`src/rtl/sram_pkg.sv`:
```
// rtl/sram_pkg.sv - shared widths, state encoding and counter sizing for the async SRAM controller
package sram_pkg;

    localparam int SRAM_ADDR_W = 20;
    localparam int SRAM_DATA_W = 8;

    typedef enum logic [2:0] {
        IDLE,
        RD_WAIT,
        WR_SETUP,
        WR_PULSE,
        WR_HOLD
    } sram_state_t;

    // Wide enough to hold WAIT_CYCLES itself, so any legal strobe length fits.
    function automatic int wait_cnt_w(input int wait_cycles);
        return $clog2(wait_cycles + 1);
    endfunction

endpackage

```
`src/rtl/sram_heartbeat.sv`:
```
// rtl/sram_heartbeat.sv - free-running counter whose MSB blinks the board LED
module sram_heartbeat #(
    parameter int CTR_BITS = 16
) (
    input  logic clk,
    input  logic rst_n,
    output logic led
);

    logic [CTR_BITS-1:0] ctr;

    always_ff @(posedge clk or negedge rst_n) begin
        if (!rst_n) begin
            ctr <= '0;
        end else begin
            ctr <= ctr + 1'b1;
        end
    end

    assign led = ctr[CTR_BITS-1];

endmodule

```
`src/rtl/sram_1m_x8.sv`:
```
// rtl/sram_1m_x8.sv - single-request controller sequencing CE#/OE#/WE# for an async 1M x 8 SRAM
module sram_1m_x8
    import sram_pkg::*;
#(
    parameter int ADDR_W       = SRAM_ADDR_W,
    parameter int DATA_W       = SRAM_DATA_W,
    parameter int WAIT_CYCLES  = 2,
    parameter int LED_CTR_BITS = 16
) (
    input  logic              i_clk,
    input  logic              i_reset_n,
    input  logic              i_req,
    input  logic              i_we,
    input  logic [ADDR_W-1:0] i_addr,
    input  logic [DATA_W-1:0] i_wdata,
    output logic              o_ready,
    output logic              o_done,
    output logic [DATA_W-1:0] o_rdata,
    output logic [ADDR_W-1:0] o_sram_addr,
    output logic [DATA_W-1:0] o_sram_dq,
    output logic              o_sram_dq_oe,
    input  logic [DATA_W-1:0] i_sram_dq,
    output logic              o_sram_ce_n,
    output logic              o_sram_oe_n,
    output logic              o_sram_we_n,
    output logic              o_led
);

    localparam int               CNT_W    = wait_cnt_w(WAIT_CYCLES);
    localparam logic [CNT_W-1:0] CNT_LOAD = CNT_W'(WAIT_CYCLES - 1);

    sram_state_t      state;
    logic [CNT_W-1:0] cnt;

    // Every pin toward the SRAM is a flop output, so strobes never glitch.
    always_ff @(posedge i_clk or negedge i_reset_n) begin
        if (!i_reset_n) begin
            state        <= IDLE;
            cnt          <= '0;
            o_ready      <= 1'b1;
            o_done       <= 1'b0;
            o_rdata      <= '0;
            o_sram_addr  <= '0;
            o_sram_dq    <= '0;
            o_sram_dq_oe <= 1'b0;
            o_sram_ce_n  <= 1'b1;
            o_sram_oe_n  <= 1'b1;
            o_sram_we_n  <= 1'b1;
        end else begin
            o_done <= 1'b0;
            case (state)
                IDLE: begin
                    if (i_req) begin
                        o_ready     <= 1'b0;
                        o_sram_addr <= i_addr;
                        o_sram_ce_n <= 1'b0;
                        cnt         <= CNT_LOAD;
                        if (i_we) begin
                            o_sram_dq    <= i_wdata;
                            o_sram_dq_oe <= 1'b1;
                            state        <= WR_SETUP;
                        end else begin
                            o_sram_oe_n <= 1'b0;
                            state       <= RD_WAIT;
                        end
                    end
                end
                RD_WAIT: begin
                    if (cnt == '0) begin
                        o_rdata     <= i_sram_dq;
                        o_sram_ce_n <= 1'b1;
                        o_sram_oe_n <= 1'b1;
                        o_done      <= 1'b1;
                        o_ready     <= 1'b1;
                        state       <= IDLE;
                    end else begin
                        cnt <= cnt - 1'b1;
                    end
                end
                WR_SETUP: begin
                    o_sram_we_n <= 1'b0;
                    cnt         <= CNT_LOAD;
                    state       <= WR_PULSE;
                end
                WR_PULSE: begin
                    if (cnt == '0) begin
                        o_sram_we_n <= 1'b1;
                        state       <= WR_HOLD;
                    end else begin
                        cnt <= cnt - 1'b1;
                    end
                end
                WR_HOLD: begin
                    o_sram_ce_n  <= 1'b1;
                    o_sram_dq_oe <= 1'b0;
                    o_done       <= 1'b1;
                    o_ready      <= 1'b1;
                    state        <= IDLE;
                end
                default: begin
                    state <= IDLE;
                end
            endcase
        end
    end

    sram_heartbeat #(
        .CTR_BITS(LED_CTR_BITS)
    ) u_heartbeat (
        .clk  (i_clk),
        .rst_n(i_reset_n),
        .led  (o_led)
    );

endmodule

```
`config.mk`:
```
export PLATFORM = ihp-sg13g2
export DESIGN_NAME = sram_1m_x8
export DESIGN_NICKNAME = d
export VERILOG_FILES = /design/src/rtl/sram_pkg.sv /design/src/rtl/sram_heartbeat.sv /design/src/rtl/sram_1m_x8.sv
export SDC_FILE = /design/constraint.sdc
export NUM_CORES = 1
export LEC_CHECK = 0
export BUFFER_PORTS_ARGS = -buffer_cell sg13g2_buf_4
export CAP_MARGIN = 20
export CORE_UTILIZATION = 40
export CTS_CLUSTER_SIZE = 5
export DETAILED_ROUTE_END_ITERATION = 10
export GPL_ROUTABILITY_DRIVEN = 1
export GPL_TIMING_DRIVEN = 1
export PLACE_DENSITY = 0.68
export REMOVE_ABC_BUFFERS = 1
export SLEW_MARGIN = 30
export SYNTH_ARGS = -nofsm -noshare
export SYNTH_HDL_FRONTEND = slang
export SYNTH_SLANG_ARGS = --single-unit
```
`constraint.sdc`:
```
create_clock -name i_clk -period 0.95 [get_ports i_clk]
set_input_delay 0.19 -clock i_clk [delete_from_list [all_inputs] [get_ports i_clk]]
set_output_delay 0.19 -clock i_clk [all_outputs]
set_load 0.01 [all_outputs]
```
==> results of run 1 <==
-- worst max-delay path by stage --
stage          slack [ns]                   to          startpoint  cells after the start
2_1_floorplan       -0.35       o_sram_addr[0]            state[0]                      3
3_3_place_gp         0.04      o_sram_addr[13]            state[1]                      5
3_5_place_dp         0.01      o_sram_addr[19]            state[1]                      5
4_1_cts              0.03           o_rdata[2]            state[0]                      5
5_1_grt             -0.03  u_heartbeat.ctr[14]  u_heartbeat.ctr[9]                      3
6_report             0.03  u_heartbeat.ctr[14]  u_heartbeat.ctr[9]                      3
-- layer usage --
layer	vias up	wire length (um)	GRT usage
Metal5	-	0	0
Metal2	730	4520	0.141
Metal4	0	51	0
Metal1	966	-	-
Metal3	8	3580	0.0955
-- what timing repair did --
item                       in CTS  in global routing
setup buffers                   0                  2
setup endpoints to repair       5                 16
gates resized for setup         1                  6
gates cloned                    0                  0
pin swaps                       0                  3
-- Yosys cell counts --
master and count:
or2_1 1, buf_1 4, o21ai_1 2, xnor2_1 6, nor2_1 6, buf_8 1, nand2_2 1, a21oi_1 4
buf_2 1, a221oi_1 3, nor3_1 9, nand3_1 6, xor2_1 9, nor4_1 5, mux2_1 36, nor2b_1 4
a22oi_1 2, nand2_1 4, nand2b_1 2, dfrbpq_1 62, and2_1 1, nand3b_1 1, buf_4 3, and3_1 1
nand4_1 5, nor4_2 1, inv_1 11
-- cell families (layout without fill, tap and decap cells) --
kind of cell              count (synthesis)  after routing  share of synthesized area
AOI/OAI and AO/OA                        11             11                     0.0258
xor gates and xnor gates                 15             15                     0.0469
buffers and inverters                    20            146                     0.0356
DFF                                      62             62                      0.654
muxes                                    36             36                      0.141
and+or+nand+nor                          47             47                     0.0966
-- area by class of cell --
type,instances,area share
clock inverter,2,0.00167
clock buffer,17,0.0601
inverter,11,0.00918
sequential,62,0.466
timing repair buffer,116,0.235
multi-input combinational,109,0.228
-- worst register-to-register path, delay by kind of cell, from the launching register on --
family	cells	stage delay, ns
and+or+nand+nor	2	0.45
DFF	1	0.22
xor gates and xnor gates	1	0.13
-- per-stage QoR --
stage	setup TNS [ns]	setup WS, ns	area, um2	utilization
floorplan	-9.21	-0.355	4540	-
global placement	0	0.0421	6040	0.533
detailed placement	0	0.0127	6040	0.533
CTS	0	0.0318	6450	0.570
global route	-0.0771	-0.0296	6520	0.576
finish	0	0.0259	6520	0.576
-- flip-flops by register name, summed over array words and instances (netlist names) --
| signal | cells |
|---|---|
| cnt | 2 |
| u_heartbeat.ctr | 16 |
| state | 3 |
| o_sram_ce_n | 1 |
| o_sram_addr | 20 |
| o_sram_dq_oe | 1 |
| o_rdata | 8 |
| o_done | 1 |
| o_sram_oe_n | 1 |
| o_sram_dq | 8 |
| o_sram_we_n | 1 |
-- report_power, final --
group          internal [mW]  switching (mW)
logic                   1.73           0.961
registers               4.81           0.335
clock network           1.27           0.716
total                   7.82            2.01
==> results_dict.tcl, run 1 <==
set metrics [dict create \
    timing_worst_setup_path_type "flop to flop" \
    critical_path.cell_chain "nand3_1, nor4_1, xor2_1" \
    finalPower_mw 9.83 \
    cp_data_required_time_ns 1.15 \
    reg2reg_to "u_heartbeat.ctr[14]" \
    cts.clk_slew.worst_paths_ns 0.03 \
    rr_startpoint "u_heartbeat.ctr[9]" \
    synth.area.top_cells "dfrbpq_1 65%, mux2_1 14%, xor2_1 2.8%, xnor2_1 1.9%, nor3_1 1.8%" \
    peakVddDrop_v 0.0195 \
    register_area_um2 3040 \
    timing.max_cap.violations 0 \
    finClkSkew_ns 0.00274 \
    grt_util_all_layers 0.0580 \
    clkSinkCount 62 \
    drive_gt1_frac 0.394 \
    tritoncts "done" \
    hold_class "input pin to flop" \
    grt_pass1_vias 1933 \
    dp_cells 296 \
    synth.largest_area_cell "dfrbpq_1" \
    post-dp-hpwl_mm 6.47 \
    worst-r2r-cell-count 3 \
    cts_buffers 17 \
    fin_crit_sh 0.973 \
    grt_max_degree 17 \
    ys_seq_elements 62 \
    layout.cells.most_common "buf_4" \
    power_leakage_nw 354 \
    slew_headroom 0.914 \
    drtIter0Drc 81 \
    clock.fmax_ghz 1.08 \
    root_buffer "buf_4" \
    setup_viol 0 \
    area_growth_pct 40.5 \
    core_um2 11300 \
    cts_hold_buf 0 \
    finalWirelength_mm 8.16 \
    power.density_nw_per_um2 1510 \
    violations "fanout limit" \
    multi_input_area_um2 1490 \
    fill_cells 596 \
    drv_fanout 1 \
    fp.dieH_um 143 \
    htreeDepth 4 \
    initial_core_util 0.410 \
    final_cell_mix "89 x buf_4, 62 x dfrbpq_1, 36 x mux2_1" \
    synthDominantCellAreaShare 0.654 \
    worst_pin_slew_ns 0.215 \
    dr.pass1.iters 4 \
    synth_cell_type_count 27 \
    crit_buf_inv 0 \
    hold_path_depth 2 \
    ys_seq_area_frac 0.654 \
    min_period_ns 0.924 \
    io_buffers 82 \
    hold_end "o_sram_addr[18]" \
    fin_cells 317 \
    cp.arrival_ns 1.13 \
    endpoint_kind "flop" \
    cts.path.max_buffers 2 \
    crit_family "simple AND/OR/NAND/NOR gates" \
    hold_start "i_addr[18]" \
    clk_latency_ns 0.33 \
    max_stage_delay_ns 0.24 \
    hold_ws_ns 0.0504 \
    tap_cells 0 \
    wl_per_cell_um 25.7 \
    syn_area_um2 4640 \
    antenna_found_initial 0 \
    setup.worst_path.start_class "flop" \
    yosys_warnings 1 \
    grt_overflow 0 \
    synth.avg_cell_area_um2 24.3 \
    vias 1704 \
    io-pin-count 83 \
    grt_pass1_wl_mm 12.6 \
    cp_max_fo 4 \
    die_width_um 143 \
    dieArea_um2 20400 \
    cp_slowest_cell "nor4_1" \
    status "finished, violations left" \
    synth_cells 191 \
    nNetsFinal 357 \
    viasPerCell 5.38 \
    final_antenna_net_count 0 \
    drv_slew 0 \
    antenna_cells 0 \
    r2r_slack_ns 0.03 \
    rsz0062_at_grt "yes" \
    rows 28 \
    drcViolationCount 0 \
    gp_congestion 0.491 \
    hold_violations 0 \
]
(Power assumes the default switching activity.)
==> run 2, diff against run 1 <==
ABC_AREA = 1   (was not set)
BUFFER_PORTS_ARGS = not set   (was -buffer_cell sg13g2_buf_4)
DONT_BUFFER_PORTS = 1   (was not set)
PLACE_DENSITY = not set   (was 0.68)
==> run 2 against run 1 <==
The run ends with hold timing, fanout limit, setup timing unresolved. Sequential power grew 5.4%. Register-to-register slack lost 0.25 ns. Global-route usage shrank 0.17 points. Count of clock-buffer cells in the layout is the same. Critical path depth grew 6. Non-clock buffer count shrank 34. Wire length shrank 2.3%. Cell count shrank 11%. Flip-flop and latch count is the same. Clock power is essentially flat. Worst hold slack lost 0.089 ns. Area after synthesis shrank 3.9%. Critical path type unchanged. Highest routed layer unchanged.
==> results_dict.tcl, run 2 <==
set metrics [dict create \
    status "finished, violations left" \
    violations "hold timing, fanout limit, setup timing" \
    synth.largest_area_cell "dfrbpq_1" \
    grt_overflow 0 \
    synthDominantCellAreaShare 0.681 \
    antenna_cells 0 \
    largest_reg_flops 20 \
    top_register "o_sram_addr" \
    cp.arrival_ns 1.39 \
    yosys_warnings 1 \
    ys_top_cells_by_count "62 x dfrbpq_1, 36 x mux2_1, 20 x inv_1" \
    wl_per_cell_um 28.3 \
    core_um2 10700 \
    fin_util 0.563 \
    finClkSkew_ns 0.00693 \
    cts.clk_slew.worst_paths_ns 0.03 \
    hold_violations 50 \
    r2r_slack_ns -0.23 \
    drive_gt1_frac 0.191 \
    dp_cells 214 \
    htreeDepth 4 \
    rsz0062_at_grt "yes" \
    area_growth_pct 35.5 \
    worst-r2r-cell-count 9 \
    synthMuxAreaShare 0.146 \
    grt_max_degree 63 \
    finalWirelength_mm 7.97 \
    drtIter0Drc 68 \
    synth_top_flop_cell "dfrbpq_1" \
    reg2reg_to "u_heartbeat.ctr[15]" \
    synth_comb_area_leader "multiplexers" \
    vias 1567 \
    synth.area.top_cells "dfrbpq_1 68%, mux2_1 15%, inv_1 2.4%, o21ai_1 2.0%, a21oi_1 1.6%" \
    ys_seq_elements 62 \
    timing_worst_setup_path_type "flop to flop" \
    drv_slew 0 \
    grt_pass1_wl_mm 11.7 \
    die_width_um 141 \
    power.density_nw_per_um2 1540 \
    dieArea_um2 19800 \
    rr_startpoint "u_heartbeat.ctr[0]" \
    clock.fmax_ghz 0.850 \
    grt_util_all_layers 0.0563 \
    fp.dieH_um 141 \
    cp_max_fo 3 \
    drcViolationCount 0 \
    endpoint_kind "flop" \
    tritoncts "done" \
    dr.pass1.iters 4 \
    initial_core_util 0.416 \
    clk_latency_ns 0.33 \
    layout.cells.most_common "dfrbpq_1" \
    root_buffer "buf_4" \
    worst_pin_slew_ns 0.212 \
    setup.worst_path.start_class "flop" \
    drv_fanout 1 \
    fin_cells 282 \
    io-pin-count 83 \
    place_ws_ns -0.235 \
    nNetsFinal 322 \
    synth_cell_type_count 20 \
    gp_congestion 0.511 \
    startpoint "u_heartbeat.ctr[0]" \
    synth_compound_area_frac 0.0395 \
    cts_hold_buf 37 \
    antenna_found_initial 0 \
    tap_cells 0 \
    crit_path_end "u_heartbeat.ctr[15]" \
    clkSinkCount 62 \
    final_cell_mix "60 x dfrbpq_1, 37 x dlygate4sd3_1, 36 x mux2_1" \
    post-dp-hpwl_mm 5.29 \
    synthSimpleGateAreaFrac 0.0712 \
    slew_headroom 0.916 \
    viasPerCell 5.56 \
    synth.most_common_cell "dfrbpq_1" \
    cp_data_required_time_ns 1.16 \
    finalPower_mw 9.32 \
    synth_xor_xnor_area_share 0.0293 \
    cts.path.max_buffers 2 \
    fin_crit_sh 1.24 \
    synth.avg_cell_area_um2 24.0 \
    peakVddDrop_v 0.0103 \
    timing.max_cap.violations 0 \
    min_period_ns 1.18 \
    hold_ws_ns -0.0389 \
    final_antenna_net_count 0 \
    reg_top3 "o_sram_addr: 20 flops, u_heartbeat.ctr: 16 flops" \
    cts_buffers 17 \
    synth_cells 186 \
    io_buffers 0 \
    finalWorstSetupSlack_ns -0.227 \
    grt_pass1_vias 1723 \
    setup_viol 8 \
    power_leakage_nw 350 \
    syn_area_um2 4460 \
    rows 27 \
    ys_seq_area_frac 0.681 \
    hold_class "input pin to asynchronous set/reset pin" \
]
run 2: cell types whose count changed after synthesis, moves of 4 or more:
cell,before,now
xor2_1,9,4
o21ai_1,2,10
nor4_1,5,1
nor2_1,6,10
inv_1,11,20
nor3_1,9,2
a21oi_1,4,8
run 2: worst min-delay path by stage:
stage	start	end	slack, ns	cells past startpoint
floorplan	u_heartbeat.ctr[0]	u_heartbeat.ctr[0]	0.26	1
detailed placement	u_heartbeat.ctr[7]	u_heartbeat.ctr[7]	0.27	1
finish	i_reset_n	o_rdata[6]	-0.04	0
global route	i_reset_n	o_rdata[6]	-0.06	0
global placement	cnt[1]	cnt[1]	0.27	1
CTS	i_reset_n	o_rdata[7]	-0.03	0
run 2: critical path, cell delays in order, from the launching register on:
cell,delay [ns]
dfrbpq_1,0.19
nand2_2,0.06
nor3_2,0.09
nand4_1,0.15
nor3_2,0.10
nand4_1,0.10
buf_2,0.11
nor3_2,0.11
nand3_1,0.10
nand2_1,0.05
run 2: logic make-up (layout without fill, tap and decap cells):
kind of cell | Yosys count | after routing
DFF | 62 | 62
muxes | 36 | 36
and+or+nand+nor | 35 | 35
buffers and inverters | 25 | 121
AOI/OAI and AO/OA | 19 | 19
xor gates and xnor gates | 9 | 9
run 2: where the power goes:
part | total, mW | internal [mW] | switching, mW
logic | 1.93 | 1.24 | 0.699
registers | 5.43 | 4.84 | 0.589
clock network | 1.96 | 1.27 | 0.685
run 2: metrics by stage:
step | area (um2) | TNS, ns
2_1_floorplan | 4420 | -15.25
3_3_place_gp | 4710 | -1.08
3_5_place_dp | 4710 | -1.72
4_1_cts | 5800 | -1.10
5_1_grt | 6040 | -2.65
6_report | 6040 | -0.983
run 2: cell type report:
cell class / count / area (um2)
clock inverters: 2 / 10.9
inverters: 20 / 131
multi-input cells: 99 / 1320
clock buffers: 17 / 392
flip-flops and latches: 62 / 3040
repair buffers: 82 / 1140
fillers: 526 / 4680
run 2: layer usage:
metal   up-vias  GRT usage  wire length (um)
Metal3       18     0.0923              3470
Metal4        0          0                74
Metal5        -          0                 0
Metal2      680      0.138              4430
Metal1      869          -                 -
run 2: timing repair:
action	4_1_cts	5_1_grt
endpoints found under the hold margin	72	57
resized for setup	7	30
endpoints found under the setup margin	41	45
cloned	0	0
setup buffers	8	6
pin swaps	2	5
==> run 3, diff against run 2 <==
BUFFER_PORTS_ARGS = -buffer_cell sg13g2_buf_4   (was not set)
DONT_BUFFER_PORTS = not set   (was 1)
PLACE_DENSITY = 0.69   (was not set)
==> run 3 against run 2 <==
Cell count grew 20%. The flow finishes with violations (fanout limit, setup timing). Sequential share of layout area shrank 4.9 points. Setup slack lost 0.034 ns. Combinational power grew 58%. Sequential power shrank 5.0%. Clock skew shrank 0.0038 ns. Largest cell class unchanged.
==> results_dict.tcl, run 3 (synthesized netlist as in run 2, its figures left out) <==
set metrics [dict create \
    status "finished, violations left" \
    violations "fanout limit, setup timing" \
    stdcell_area_um2 6700 \
    grt-busiest-layer "Metal2" \
    slew_headroom 0.913 \
    fin_crit_sh 1.27 \
    final_antenna_net_count 0 \
    grt_pass1_vias 1914 \
    grt_pass1_wl_mm 12.4 \
    worst-r2r-cell-count 9 \
    fp.dieH_um 141 \
    tap_cells 0 \
    setup_viol 8 \
    min_period_ns 1.21 \
    fill_cells 544 \
    rsz0062_at_grt "yes" \
    root_buffer "buf_4" \
    drv_fanout 1 \
    grt_use_metal4 0 \
    cp.arrival_ns 1.42 \
    dp_cells 305 \
    reg_top3 "o_sram_addr: 20 flops, u_heartbeat.ctr: 16 flops" \
    drtIter0Drc 62 \
    power.density_nw_per_um2 1520 \
    nNetsFinal 378 \
    area_growth_pct 50.3 \
    clk_latency_ns 0.33 \
    cts.path.max_buffers 2 \
    hold_violations 0 \
    fin_cells 338 \
    tritoncts "done" \
    cts.clk_slew.worst_paths_ns 0.03 \
    antenna_found_initial 0 \
    finClkSkew_ns 0.00317 \
    layout.cells.most_common "buf_4" \
    finalWirelength_mm 8.15 \
    core_um2 10700 \
    drive_gt1_frac 0.408 \
    dpl_cell_area_um2 5980 \
    finalPower_mw 10.2 \
    dieArea_um2 19800 \
    worst_pin_slew_ns 0.217 \
    io-pin-count 83 \
    place_ws_ns -0.303 \
    timing_worst_setup_path_type "flop to flop" \
    hold_path_depth 2 \
    timing.max_cap.violations 0 \
    final_cell_mix "84 x buf_4, 60 x dfrbpq_1, 38 x buf_1" \
    metal3_usage 0.101 \
    wl_per_cell_um 24.1 \
    rows 27 \
    initial_core_util 0.416 \
    gp_congestion 0.515 \
    grt_util_all_layers 0.0585 \
    antenna_cells 0 \
    grt_max_degree 17 \
    top_register "o_sram_addr" \
    largest_reg_flops 20 \
    finalWorstSetupSlack_ns -0.260 \
    endpoint_kind "flop" \
    viasPerCell 5.15 \
    cp_max_fo 3 \
    clkSinkCount 62 \
    vias 1741 \
    die_width_um 141 \
    io_buffers 82 \
    htreeDepth 4 \
    dr.pass1.iters 4 \
    grt_overflow 0 \
    grt_use_metal2 0.137 \
    drcViolationCount 0 \
    cts_buffers 17 \
    post-dp-hpwl_mm 6.25 \
    hold_class "input pin to flop" \
    power_leakage_nw 309 \
    drv_slew 0 \
    clock.fmax_ghz 0.826 \
    cp_data_required_time_ns 1.16 \
    setup.worst_path.start_class "flop" \
    peakVddDrop_v 0.0173 \
]
[run 3: power breakdown]
part / switching, mW / total, mW / internal [mW]
registers: 0.337 / 5.16 / 4.83
clock network: 0.689 / 1.96 / 1.27
logic: 1.09 / 3.04 / 1.95
total: 2.12 / 10.2 / 8.05
[run 3: worst max-delay path, cell delays in order (launching register included)]
cell	delay, ns
dfrbpq_1	0.19
nand2_2	0.07
nor3_2	0.08
nand4_1	0.16
nor3_2	0.12
nand4_1	0.11
buf_2	0.11
nor3_2	0.12
nand3_1	0.10
nand2_1	0.05
[run 3: timing repair]
item,4_1_cts,5_1_grt
pin swaps,1,4
resized for setup,11,25
setup buffers,4,10
setup endpoints to repair,38,46
hold buffers,0,0
[run 3: worst paths after layout]
| kind | startpoint | endpoint | slack (ns) |
|---|---|---|---|
| worst min register to register | cnt[1] | cnt[1] | 0.27 |
| worst max-delay path | u_heartbeat.ctr[0] | u_heartbeat.ctr[15] | -0.26 |
| max in group asynchronous | i_reset_n | u_heartbeat.ctr[9] | 0.57 |
| worst min-delay path | i_sram_dq[4] | o_rdata[4] | 0.05 |
| worst max register to register | u_heartbeat.ctr[0] | u_heartbeat.ctr[15] | -0.26 |
| min in group asynchronous | i_reset_n | o_sram_dq_oe | 0.07 |
[run 3: cell type report]
type,count,area [um2],area share
Clock buffer,17,392,0.0585
Clock inverter,2,10.9,0.00162
Inverter,20,131,0.0195
Multi-Input combinational cell,99,1320,0.197
Sequential cell,62,3040,0.454
Timing Repair Buffer,138,1810,0.270
[run 3: per-layer routing]
| layer | up-vias | wire length [um] |
|---|---|---|
| Metal4 | 0 | 23 |
| Metal5 | - | 0 |
| Metal3 | 5 | 3750 |
| Metal1 | 984 | - |
| Metal2 | 752 | 4380 |
[run 3: stage by stage]
step | setup TNS [ns] | hold WS [ns] | utilization
2_1_floorplan | -15.25 | 0.258 | -
3_3_place_gp | -0.943 | 0.270 | 0.558
3_5_place_dp | -1.80 | 0.271 | 0.558
4_1_cts | -1.15 | 0.0351 | 0.603
5_1_grt | -2.95 | 0.0186 | 0.625
6_report | -1.32 | 0.0532 | 0.625
